===== config.mk =====
export PLATFORM = ihp-sg13g2
export DESIGN_NAME = compare_arbiter
export DESIGN_NICKNAME = d
export VERILOG_FILES = /design/src/rtl/compare_pkg.sv /design/src/rtl/compare_core.sv /design/src/rtl/compare_arbiter.sv
export SDC_FILE = /design/constraint.sdc
export NUM_CORES = 1
export LEC_CHECK = 0
export ABC_AREA = 1
export BUFFER_PORTS_ARGS = -buffer_cell sg13g2_buf_2
export CAP_MARGIN = 20
export CORE_MARGIN = 20
export CORE_UTILIZATION = 57
export CTS_CLUSTER_SIZE = 5
export DETAILED_ROUTE_END_ITERATION = 8
export GPL_TIMING_DRIVEN = 0
export HOLD_SLACK_MARGIN = 0.06
export PLACE_DENSITY_LB_ADDON = 0.2
export SYNTH_ARGS = -nofsm -noshare
export SYNTH_HDL_FRONTEND = slang
export SYNTH_SLANG_ARGS = --single-unit
export TNS_END_PERCENT = 20

===== constraint.sdc =====
create_clock -name clk -period 2.9 [get_ports clk]
set_input_delay 0.87 -clock clk [delete_from_list [all_inputs] [get_ports clk]]
set_output_delay 0.87 -clock clk [all_outputs]
set_load 0.02 [all_outputs]

===== src/rtl/compare_pkg.sv =====
// Shared definitions for the compare_arbiter slice.
//   - Relation code constants returned on rsp_code.
//   - FSM state type used by compare_arbiter.
package compare_pkg;

  localparam logic [1:0] CMP_NONE = 2'b00;
  localparam logic [1:0] CMP_EQ   = 2'b01;
  localparam logic [1:0] CMP_GT   = 2'b10;
  localparam logic [1:0] CMP_LT   = 2'b11;

  typedef enum logic [1:0] {
    StIdle = 2'd0,
    StCmp  = 2'd1,
    StResp = 2'd2
  } state_e;

endpackage


===== src/rtl/compare_core.sv =====
// Combinational W-bit magnitude comparator.
// Build option: COMPARE_SIGNED_EN selects two's-complement comparison; when
// undefined the operands are compared as unsigned.
// Ports:
//   a_i    - operand A
//   b_i    - operand B
//   code_o - relation code (CMP_EQ, CMP_GT or CMP_LT; never CMP_NONE)
module compare_core
  import compare_pkg::*;
#(
  parameter int unsigned W = 4
) (
  input  logic [W-1:0] a_i,
  input  logic [W-1:0] b_i,
  output logic [1:0]   code_o
);

  logic a_gt_b;

`ifdef COMPARE_SIGNED_EN
  assign a_gt_b = $signed(a_i) > $signed(b_i);
`else
  assign a_gt_b = a_i > b_i;
`endif

  always_comb begin
    code_o = CMP_LT;
    if (a_i == b_i) begin
      code_o = CMP_EQ;
    end else if (a_gt_b) begin
      code_o = CMP_GT;
    end
  end

endmodule


===== src/rtl/compare_arbiter.sv =====
// Round-robin arbiter sharing one magnitude comparator among NREQ requesters.
// A request is accepted in IDLE, compared in CMP and presented in RESP until
// the downstream accepts it. Build option COMPARE_SIGNED_EN (see compare_core)
// switches to signed comparison; ports and timing are unchanged.
// Ports:
//   clk, rst_n - clock (rising edge) and asynchronous active-low reset
//   req_valid  - per-requester request valid
//   req_a/b    - packed operands, requester i at [i*W +: W]
//   req_ready  - one-hot accept strobe (combinational, IDLE only)
//   rsp_valid  - result valid
//   rsp_id     - requester owning the result
//   rsp_code   - relation code, CMP_NONE when no result
//   rsp_ready  - downstream accepts the result
module compare_arbiter
  import compare_pkg::*;
#(
  parameter int unsigned NREQ = 4,
  parameter int unsigned W    = 4,
  localparam int unsigned IdW = $clog2(NREQ)
) (
  input  logic              clk,
  input  logic              rst_n,
  input  logic [NREQ-1:0]   req_valid,
  input  logic [NREQ*W-1:0] req_a,
  input  logic [NREQ*W-1:0] req_b,
  output logic [NREQ-1:0]   req_ready,
  output logic              rsp_valid,
  output logic [IdW-1:0]    rsp_id,
  output logic [1:0]        rsp_code,
  input  logic              rsp_ready
);

  state_e         state_q, state_d;
  logic [IdW-1:0] rr_ptr_q, rr_ptr_d;
  logic [IdW-1:0] gnt_q, gnt_d;
  logic [W-1:0]   a_q, a_d;
  logic [W-1:0]   b_q, b_d;
  logic [1:0]     code_q, code_d;
  logic [IdW-1:0] id_q, id_d;

  logic [W-1:0]   a_arr [NREQ];
  logic [W-1:0]   b_arr [NREQ];
  logic           grant_found;
  logic [IdW-1:0] grant_idx;
  logic [1:0]     core_code;

  for (genvar i = 0; i < NREQ; i++) begin : g_unpack
    assign a_arr[i] = req_a[i*W +: W];
    assign b_arr[i] = req_b[i*W +: W];
  end

  // Search upward starting one past the last served requester.
  always_comb begin
    int unsigned    idx;
    logic [IdW-1:0] cand;
    grant_found = 1'b0;
    grant_idx   = '0;
    idx         = 0;
    cand        = '0;
    for (int unsigned k = 1; k <= NREQ; k++) begin
      idx  = (32'(rr_ptr_q) + k) % NREQ;
      cand = IdW'(idx);
      if (!grant_found && req_valid[cand]) begin
        grant_found = 1'b1;
        grant_idx   = cand;
      end
    end
  end

  compare_core #(
    .W (W)
  ) u_core (
    .a_i    (a_q),
    .b_i    (b_q),
    .code_o (core_code)
  );

  always_comb begin
    state_d   = state_q;
    rr_ptr_d  = rr_ptr_q;
    gnt_d     = gnt_q;
    a_d       = a_q;
    b_d       = b_q;
    code_d    = code_q;
    id_d      = id_q;
    req_ready = '0;
    case (state_q)
      StIdle: begin
        if (grant_found) begin
          req_ready[grant_idx] = 1'b1;
          a_d                  = a_arr[grant_idx];
          b_d                  = b_arr[grant_idx];
          gnt_d                = grant_idx;
          state_d              = StCmp;
        end
      end
      StCmp: begin
        code_d  = core_code;
        id_d    = gnt_q;
        state_d = StResp;
      end
      StResp: begin
        if (rsp_ready) begin
          code_d   = CMP_NONE;
          rr_ptr_d = gnt_q;
          state_d  = StIdle;
        end
      end
      default: state_d = StIdle;
    endcase
  end

  always_ff @(posedge clk or negedge rst_n) begin
    if (!rst_n) begin
      state_q  <= StIdle;
      rr_ptr_q <= IdW'(NREQ - 1);
      gnt_q    <= '0;
      a_q      <= '0;
      b_q      <= '0;
      code_q   <= CMP_NONE;
      id_q     <= '0;
    end else begin
      state_q  <= state_d;
      rr_ptr_q <= rr_ptr_d;
      gnt_q    <= gnt_d;
      a_q      <= a_d;
      b_q      <= b_d;
      code_q   <= code_d;
      id_q     <= id_d;
    end
  end

  assign rsp_valid = (state_q == StResp);
  assign rsp_code  = code_q;
  assign rsp_id    = id_q;

endmodule


## Word level (Yosys, flattened, before mapping)

Cells that the tools add are included.

- Add/sub/neg operators: 4
- Order comparisons: 8
- Equal/unequal tests: 5
- Muxes and demuxes: 32
- Bitwise operators: 1
- Reduce and logical (&&, ||, !) cells: 13

Operators by type and width:

| kind | count |
|---|---|
| 4-bit 2-to-1 mux | 6 |
| 4-bit binary-select mux with 2-bit select | 2 |
| 2-bit by 3-bit less-than comparator with 1-bit output, second input constant | 5 |
| 2-bit 2-to-1 mux | 7 |
| 1-bit 2-to-1 mux | 10 |
| 1-bit binary-select mux with 2-bit select | 4 |
| 2-bit AND reduction | 4 |
| 2-bit case mux with 3 select lines | 1 |
| 2-bit by 1-bit adder with 2-bit output, second input constant | 2 |
| 2-bit adder, second input constant | 2 |
| 4-bit == test | 1 |
| 4-bit greater-than comparator | 1 |
| 1-bit logical AND | 4 |
| 2-bit case mux with 2 select lines | 1 |
| 3-bit greater-or-equal comparator, second input constant | 1 |
| 1-bit logical NOT | 3 |
| 2-bit NOT with 3-bit output | 1 |
| 1-bit demux with 2-bit select | 1 |
| 2-bit by 1-bit == test with 1-bit output, second input constant | 1 |
| 2-bit == test, second input constant | 1 |
| 2-bit by 1-bit greater-or-equal comparator with 1-bit output, second input constant | 1 |
| 2-bit logical NOT | 1 |
| 2-bit by 1-bit != test with 1-bit output, second input constant | 1 |
| 2-bit != test, second input constant | 1 |
| 2-bit nonzero test | 1 |

- Flip-flop bits (word level): 18

## Longest topological paths before layout

Gate-level depths: netlist of the first run.

- Depth after elaboration: 19
- Mapped depth: 15
- Gate-level depth less buffers: 14

## Modules after synthesis

A second synthesis of the first run with hierarchy kept.

- Cells, all modules: 207
- Area total of the unflattened synthesis: 2483.9 sq um

By module, submodules not included:

| module | instances | cells an instance | area an instance (sq um) | sequential area each (sq um) |
|---|---|---|---|---|
| compare_arbiter | 1 | 184 | 2300.7 | 881.8 |
| compare_core | 1 | 23 | 183.2 | 0.0 |

## Least setup slack after synthesis of the first run

OpenSTA, ideal clock, no wires.

- Path type: input-to-output
- Start: in req_valid[1]
- End: out req_ready[1]
- Arrival: 1.694 ns
- Required time: 2.030 ns
- Setup slack: 0.336 ns
- Cell stages on the path: 10
- Buffers on the path: 1
- Cell sequence: nand2_1 -> nand2_2 -> nor2_2 -> nand2_1 -> nand2_1 -> nand2_2 -> nand2_2 -> nand2_2 -> buf_4 -> nor3_1

- Longest elaborated chain between the ends: 18

Ends and longest elaborated chain:

| item | RTL line | text |
|---|---|---|
| start, declared | compare_arbiter.sv:23 | `input logic [NREQ-1:0] req_valid,` |
| 1-bit binary-select mux with 2-bit select | compare_arbiter.sv:63 | `if (!grant_found && req_valid[cand]) begin` |
| 1-bit 2-to-1 mux (not written as such) | compare_arbiter.sv:63 |  |
| 1-bit 2-to-1 mux | compare_arbiter.sv:63 |  |
| 1-bit logical NOT | compare_arbiter.sv:63 |  |
| 1-bit logical AND | compare_arbiter.sv:63 |  |
| 1-bit 2-to-1 mux | compare_arbiter.sv:63 |  |
| 1-bit logical NOT | compare_arbiter.sv:63 |  |
| 1-bit logical AND | compare_arbiter.sv:63 |  |
| [... 2 more ...] | -- |  |
| 1-bit logical AND | compare_arbiter.sv:63 |  |
| 2-bit 2-to-1 mux | compare_arbiter.sv:63 |  |
| 2-bit by 3-bit less-than comparator with 1-bit output (not written as such) / 2-bit by 1-bit greater-or-equal comparator with 1-bit output (equally long branches) | compare_arbiter.sv:90 | `req_ready[grant_idx] = 1'b1;` |
| 1-bit logical AND (not written as such) | compare_arbiter.sv:90 |  |
| 1-bit 2-to-1 mux (not written as such) | compare_arbiter.sv:90 |  |
| 1-bit demux with 2-bit select | compare_arbiter.sv:90 |  |
| 4-bit 2-to-1 mux (*) | compare_arbiter.sv:89 | `if (grant_found) begin` |
| 4-bit 2-to-1 mux (*) | compare_arbiter.sv:87 | `case (state_q)` |
| end, declared | compare_arbiter.sv:26 | `output logic [NREQ-1:0] req_ready,` |

Mark *: on every way between the ends. The rest lies on a longest branch, timed or not. The select of a mux whose other input is x is not followed.

## Worst setup path in the final report of the first run

Ends and elaborated chain as after synthesis.

==> results of run 1 <==
## logic make-up after synthesis
group,count (synthesis),synth area share [%]
xor gates and xnor gates,2,1.16
muxes,2,1.45
and+or+nand+nor,139,47.8
buffers and inverters,23,9.02
DFF,18,35.3
AOI/OAI and AO/OA,14,5.23
## final cells by class
type                       instances  share of cell area, %
sequential                        18                   28.8
buffer                             5                   3.67
inverter                          18                   3.67
clock inverter                     2                  0.355
multi-input combinational        157                   45.4
clock buffer                       5                   1.48
timing repair buffer              58                   16.7
## per-layer routing
layer   global-route usage [%]  vias up
Metal1                       -      777
Metal2                    15.2      611
Metal3                    11.5       29
Metal4                       0        0
Metal5                       0        -
## what timing repair did
item / 4_1_cts / 5_1_grt
endpoints found under the hold margin: 0 / 0
setup buffers: 0 / 4
endpoints found under the setup margin: 1 / 3
gates resized for setup: 1 / 3
## layout by cell type, fill, tap and decap left out, types with 2 or more instances in the layout
master / synthesis / routed
nand2_2: 10 / 11
nor2_1: 22 / 22
nand3_1: 30 / 30
nand2_1: 37 / 36
nor3_1: 3 / 3
nor2b_1: 23 / 23
mux2_1: 2 / 2
nand2b_1: 3 / 3
a22oi_1: 2 / 2
buf_4: 3 / 3
buf_2: 0 / 55
a21oi_1: 7 / 7
nor2_2: 8 / 8
buf_1: 0 / 8
inv_1: 16 / 18
dfrbpq_1: 18 / 18
o21ai_1: 5 / 5
## worst max-delay path, cell delays in order
cell and delay, ns:
buf_2 0.06, nand2_1 0.04, nand2_2 0.08, nor2_2 0.11
nand4_1 0.15, buf_1 0.11, nand3_1 0.07, buf_4 0.11
buf_1 0.16, nor3_1 0.08, buf_2 0.10
## state kept, by name, indices dropped and copies added (netlist names)
signal,count
state_q,2
b_q,4
a_q,4
rsp_code,2
rsp_id,2
rr_ptr_q,2
gnt_q,2
## metrics by stage
stage               setup TNS, ns  setup slack (ns)
finish                          0            0.0922
CTS                             0            0.0484
floorplan                       0             0.336
detailed placement              0           0.00641
global placement                0             0.217
global route             -0.00814          -0.00814
## worst paths after layout
| check | end | slack [ns] | depth (start not counted) |
|---|---|---|---|
| worst min register to register | rr_ptr_q[0] | 0.30 | 1 |
| worst max register to register | a_q[3] | 1.03 | 16 |
| worst max-delay path | req_ready[1] | 0.09 | 11 |
| worst min-delay path | rr_ptr_q[0] | 0.30 | 1 |
| max in group asynchronous | gnt_q[1] | 1.46 | 3 |
| min in group asynchronous | rsp_code[0] | 0.89 | 1 |
==> metrics, run 1 <==
Filler cells 190; die height around 110 microns; DR DRC count 0; via count of the first global-routing pass 1440; worst skew pair latency 0.18 ns; crit start category input pin; CP startpoint req_valid[1]; Diodes inserted 0; final core occ 77.1%; TritonCTS clock tree done; relative slew slack about nine tenths; Worst Setup End Kind primary output; FMAX 356 MHz; Commonest cells post-synth 37 x nand2_1, 30 x nand3_1, 23 x nor2b_1; Metal3 WL 2500 microns; FP Rows 16; wire length of the first global-routing pass 8270 microns; gr ovfl total 0; CP Data Arrival Time 1.94 ns; H-tree depth 2; slew at the pin closest to its max-slew limit ~0.28 ns; TritonCTS buffer count 5; status complete, no violations; critical path required time 2.03 ns; Tapcell Cnt 0; Syn Nets 237; Clock Pin Slew Worst Setup and Hold Paths around 0.05 ns; Via Count approximately 1400; Yosys Warn Count 1; CTS Sinks 18; ys flop type dfrbpq_1; fin nets ~300; CTS Hold Bufs 0; flops & latches, synth 18; GRT Overall Usage around 6.6%; Tcrit/Tclk final 96.8%; crit path time final 2.81 ns; Syn Area/Cell 12.6 sq um; DRT Metal2 WL 2520 microns; post-route ant nets 0; Cells after Synth 198; Area Overhead vs Synth 22.9%; mapped cell area 2490 sq um; reg2reg start rr_ptr_q[0]; Final Instance Area 3070 sq um; initial core utilization 62.7%; clk root buf buf_2; DR vias/cell roughly 5.4; Yosys top cell area share between 30% and 40%; synth unique cells 24; final WL roughly 5000 microns; share of layout cells above drive strength 1 31.2%; routability cong. 0.599; worst hold start gnt_q[0]; Yosys top cell by area dfrbpq_1; post-synthesis sequential area ratio between 30 and 40%; final max-slew violation count 0; # setup viols final 0; Tightest Hold Check Type reg -> reg; DR pass1 iterations 4; crit-path max FO 8; Iteration-0 DRC Markers 54; Multi-input gate area 1390 sq um; critical path class in -> out; maximum capacitance violations 0; post-DP HPWL ~4300 microns; register area 882 sq um; Core Footprint 3980 sq um; hold_ws slightly above 0.3 ns; non-filler cells, final approximately 260; Synth area leaders dfrbpq_1 35%, nand3_1 11%, nand2_1 11%; largest net degree at the start of global routing 9; Placed Instances 252; max-fanout violation count 0; routed wl Metal4 101 microns; I/O Pins 48; die extent in x 106 microns; top sig layer Metal4; die area roughly 11000 sq um; final hold vios 0; drt wl/cell 19.5 microns; count leader, synth nand2_1; dpl cell area slightly below 3000 sq um; Max clock buf depth 2; Fin Clk Skew approximately 0.0033 ns; initial antenna violation count 0; port bufs 47
Power of run 1 is left out: the tool's default activity adds up to more than one toggle a clock period on the data nets, which glitch-free logic cannot reach.
==> inputs of run 2 (changes only) <==
- ABC_AREA: 1 -> not set
- CORE_UTILIZATION: 57 -> 55
- MAX_ROUTING_LAYER: not set -> Metal4
==> run 2 against run 1 <==
Compared with the run above: global-route usage is 2.7 points higher; worst setup slack worse by 0.0071 ns; highest routed layer unchanged; first-iteration DRC count increased by 54%; area after synthesis shrank 12%; via count is 12% lower; register-to-register slack improved by 0.54 ns.
==> metrics, run 2 <==
status complete, no violations; setup TNS 0 ns; gr ovfl total 0; final hold vios 0; Pleak 81.2 nW; via count of the first global-routing pass 1291; Area Overhead vs Synth 25.7%; most common cell after layout, fill and taps aside buf_2; die extent in x 103 microns; sequential power share 48.2%; ys flop type dfrbpq_1; initial antenna violation count 0; critical path class in -> out; total power approximately 0.0012 W; final core occ 72.7%; Tightest Hold Check Type reg -> reg; Syn Area/Cell around 16 sq um; Yosys top cell by area dfrbpq_1; non-filler cells, final 202; DR pass1 iterations 4; maximum capacitance violations 0; DR DRC count 0; TritonCTS buffer count 5; FMAX 355 MHz; fin nets 241; Core Footprint 3800 sq um; crit-path max FO 8; critical path required time 2.03 ns; Tapcell Cnt 0; max-fanout violation count 0; flops & latches, synth 18; CP Data Arrival Time 1.94 ns; Clock Pin Slew Worst Setup and Hold Paths about 0.050 ns; share of layout cells above drive strength 1 33.2%; Syn Nets 176; synth unique cells 30; slew at the pin closest to its max-slew limit 0.211 ns; drt wl/cell 24.6 microns; Clock power frac 7.3%; Iteration-0 DRC Markers 83; Max rail drop VDD between 5000 and 6000 uV; final max-slew violation count 0; Fin Clk Skew 0.00513 ns; FP Rows 16; DR vias/cell 6.19; relative slew slack 91.6%; GRT Overall Usage 9.24%; initial core utilization 57.8%; FF-to-FF setup slack 1.57 ns; sw frac 32.0%; die area 10700 sq um; Tcrit/Tclk final 97.1%; register area 882 sq um; mapped cell area 2200 sq um; most frequent cells in the layout 57 x buf_2, 18 x dfrbpq_1, 17 x a221oi_1; Sw Pwr 0.000381 W; largest net degree at the start of global routing 9; # setup viols final 0; final WL 4980 microns; H-tree depth 2; clk root buf buf_2; Filler cells 192; Yosys top cell area share 40.1%; Commonest cells post-synth 18 x dfrbpq_1, 17 x a221oi_1, 16 x and3_1; Yosys Warn Count 1; Via Count approximately 1300; hold_ws 0.293 ns; Placed Instances 195; post-synthesis sequential area ratio 40.1%; Max clock buf depth 2; I/O Pins 48; RSZ-0062 raised after global routing false; post-route ant nets 0; CTS Hold Bufs 0; port bufs 47; CTS Sinks 18; crit start category input pin; Synth area leaders dfrbpq_1 40%, a221oi_1 11%, and3_1 9.2%; Cells after Synth 137; Diodes inserted 0; post-DP HPWL 4230 microns; Worst Setup End Kind primary output; total power per unit cell area 431 nW/um^2; Pint 0.000810 W; die height about 100 microns; worst skew pair latency between 0.15 and 0.2 ns; TritonCTS clock tree done; wire length of the first global-routing pass slightly below 8000 microns; Top Registers a_q: 4 flops, b_q: 4 flops; crit path time final 2.81 ns; Multi-input gate area roughly 1100 sq um; routability cong. 0.743; Combinational Power Share roughly 45%; count leader, synth dfrbpq_1
-- run 2: cell type report --
type	count	share of cell area (%)
timing repair buffer	58	18.4
inverter	9	1.84
sequential	18	31.9
clock inverter	2	0.394
multi-input combinational	100	41.3
buffer	10	4.53
clock buffer	5	1.64
-- run 2: per-stage QoR --
step	area [sq um]	setup slack [ns]
2_1_floorplan	2200	0.513
3_3_place_gp	2630	0.349
3_5_place_dp	2710	0.0454
4_1_cts	2760	0.0418
5_1_grt	2760	0.0188
6_report	2760	0.0851
-- run 2: worst paths after layout --
path | startpoint | endpoint | cells after the start
setup / recovery | req_valid[0] | req_ready[0] | 11
hold / removal | gnt_q[1] | rr_ptr_q[1] | 1
setup reg to reg | rr_ptr_q[1] | b_q[2] | 8
hold reg to reg | gnt_q[1] | rr_ptr_q[1] | 1
max in group asynchronous | rst_n | gnt_q[1] | 3
min in group asynchronous | rst_n | b_q[2] | 2
-- run 2: timing repair --
item                       in CTS  in global routing
setup buffers                   0                  0
setup endpoints to repair       0                  1
resized for setup               0                  1
-- run 2: metal layers --
layer	part of all wire (%)	wire, microns	global-route usage (%)	up-vias
Metal1	-	-	-	654
Metal2	50	2480	16.2	570
Metal3	46	2290	10.7	26
Metal4	4.1	204	0.322	0
Metal5	0	0	-	-
-- run 2: cell families (layout without fill, tap and decap cells) --
| family | after synthesis | count (layout) | synth area share [%] |
|---|---|---|---|
| and+or+nand+nor | 55 | 55 | 25.8 |
| DFF | 18 | 18 | 40.1 |
| muxes | 4 | 4 | 3.30 |
| AOI/OAI and AO/OA | 38 | 38 | 20.8 |
| buffers and inverters | 19 | 84 | 8.00 |
| xor gates and xnor gates | 3 | 3 | 1.98 |
-- run 2: power by group through the flow --
stage          Combinational [W]  Sequential, W  Clock [W]
5_1_grt                 0.000578       0.000588  0.0000999
3_3_place_gp            0.000491       0.000576          0
6_report                0.000530       0.000574  0.0000874
3_5_place_dp            0.000523       0.000581          0
2_1_floorplan           0.000365       0.000578          0
4_1_cts                 0.000526       0.000577  0.0000890
-- run 2: critical path: stages --
cell,delay (ns)
buf_2,0.07
nor4_1,0.16
nand2b_1,0.11
buf_4,0.10
buf_2,0.12
inv_2,0.05
o21ai_1,0.04
buf_2,0.10
buf_1,0.15
nor2_1,0.06
buf_2,0.10
Power figures use the tool's default switching activity.
==> inputs of run 3 (changes only) <==
- RECOVER_POWER: not set -> 25
==> run 3 against run 2 <==
Compared with the run above: final area barely moved; core utilization barely moved; clock skew barely moved; critical path type unchanged; wire length barely moved; sequential share of layout area barely moved; highest routed layer unchanged; worst setup slack barely moved; global-route usage did not move; combinational power barely moved.
==> metrics, run 3 (same netlist as run 2, synthesis figures left out) <==
status complete, no violations; Pleak roughly 81 nW; relative slew slack 91.6%; most used cell, CP buf_2; Clock power frac 7.3%; most common cell after layout, fill and taps aside buf_2; Diodes inserted 0; worst skew pair latency 0.18 ns; Max rail drop VDD 5570 uV; CP Data Arrival Time 1.94 ns; post-route ant nets 0; sequential power share between 40% and 50%; initial antenna violation count 0; Post-CTS Setup Repair Bufs 0; Tapcell Cnt 0; routed wl Metal4 216 microns; final hold vios 0; TritonCTS clock tree done; final max-slew violation count 0; Top Registers a_q: 4 flops, b_q: 4 flops; Clock Pin Slew Worst Setup and Hold Paths about 0.050 ns; critical path class in -> out; crit start category input pin; GRT Overall Usage 9.24%; # setup viols final 0; I/O Pins 48; CTS Hold Bufs 0; die area 10700 sq um; crit-path max FO 8; final WL 4980 microns; non-filler cells, final 202; Pint about 0.00081 W; DRT Metal2 WL 2470 microns; Max clock buf depth 2; Worst Setup End Kind primary output; DR vias/cell ~6.2; H-tree depth 2; fin nets 241; maximum capacitance violations 0; clk root buf buf_2; Multi-input gate area about 1100 sq um; Area Overhead vs Synth 25.6%; slew at the pin closest to its max-slew limit roughly 0.21 ns; DR pass1 iterations 4; RSZ-0062 raised after global routing false; FMAX 355 MHz; Combinational Power Share 44.5%; Filler cells just under 200; gr ovfl total 0; critical path required time slightly above 2 ns; via count of the first global-routing pass 1291; register area 882 sq um; Iteration-0 DRC Markers 83; post-DP HPWL 4230 microns; share of layout cells above drive strength 1 ~33%; Tcrit/Tclk final 97.1%; die extent in x 103 microns; most frequent cells in the layout 56 x buf_2, 18 x dfrbpq_1, 17 x a221oi_1; Tightest Hold Check Type reg -> reg; Fin Clk Skew 0.00512 ns; DR DRC count 0; crit path time final approximately 2.8 ns; sw frac 32.0%; Core Footprint roughly 3800 sq um; routability cong. 0.743; Critical-path top delay cell nor4_1; TritonCTS buffer count 5; CTS Sinks 18; initial core utilization 57.8%; Placed Instances roughly 200; wire length of the first global-routing pass 7730 microns; FP Rows 16; total power per unit cell area 431 nW/um^2; setup TNS 0 ns; critical path, cell by cell buf_2 -> nor4_1 -> nand2b_1 -> buf_4 -> buf_2 -> inv_2 -> o21ai_1 -> buf_2 -> buf_1 -> nor2_1 -> buf_2; Via Count about 1300; Metal3 WL 2290 microns; Sw Pwr 0.000381 W; port bufs 47; CTS-repair resized insts 0; Max stage delay on crit path 0.16 ns; max-fanout violation count 0; largest net degree at the start of global routing 9; drt wl/cell about 25 microns; die height 103 microns
==> run 3: area by class of cell <==
type,instances,share of cell area [%]
Buffer,10,4.53
Clock buffer,5,1.64
Clock inverter,2,0.394
Inverter,9,1.84
Multi-Input combinational cell,100,41.3
Sequential cell,18,31.9
Timing Repair Buffer,58,18.3
==> run 3: per-layer routing <==
layer   track usage, %  up-vias  part of all wire (%)
Metal5               -        -                     0
Metal4           0.322        0                   4.3
Metal3            10.7       28                    46
Metal2            16.2      570                    50
Metal1               -      654                     -
==> run 3: power groups by stage <==
stage / Combinational, W / Sequential (W) / Clock (W)
6_report: 0.000530 / 0.000574 / 0.0000874
3_5_place_dp: 0.000523 / 0.000581 / 0
4_1_cts: 0.000526 / 0.000577 / 0.0000890
2_1_floorplan: 0.000365 / 0.000578 / 0
3_3_place_gp: 0.000491 / 0.000576 / 0
5_1_grt: 0.000578 / 0.000588 / 0.0000999
==> run 3: path summary, 6_finish.rpt <==
| path | start | end | slack (ns) | cells after the start |
|---|---|---|---|---|
| min reg2reg | gnt_q[1] | rr_ptr_q[1] | 0.29 | 1 |
| min in group asynchronous | rst_n | b_q[2] | 0.97 | 2 |
| max in group asynchronous | rst_n | gnt_q[1] | 1.65 | 3 |
| max reg2reg | rr_ptr_q[1] | b_q[2] | 1.57 | 8 |
| max | req_valid[0] | req_ready[0] | 0.09 | 11 |
| min | gnt_q[1] | rr_ptr_q[1] | 0.29 | 1 |
==> run 3: stage by stage <==
step	hold WS [ns]	utilization, %	setup WS, ns	cell area (sq um)	power, W
floorplan	0.268	-	0.513	2200	0.000944
global placement	0.283	69.0	0.349	2630	0.00107
detailed placement	0.285	71.1	0.0454	2710	0.00110
CTS	0.299	72.6	0.0418	2760	0.00119
global route	0.314	72.6	0.0188	2760	0.00127
finish	0.292	72.6	0.0851	2760	0.00119
==> run 3: critical path: cells and delay by family <==
kind                   cells  cell delay, ns
AOI/OAI and AO/OA          1            0.04
buffers and inverters      7            0.69
and+or+nand+nor            3            0.33
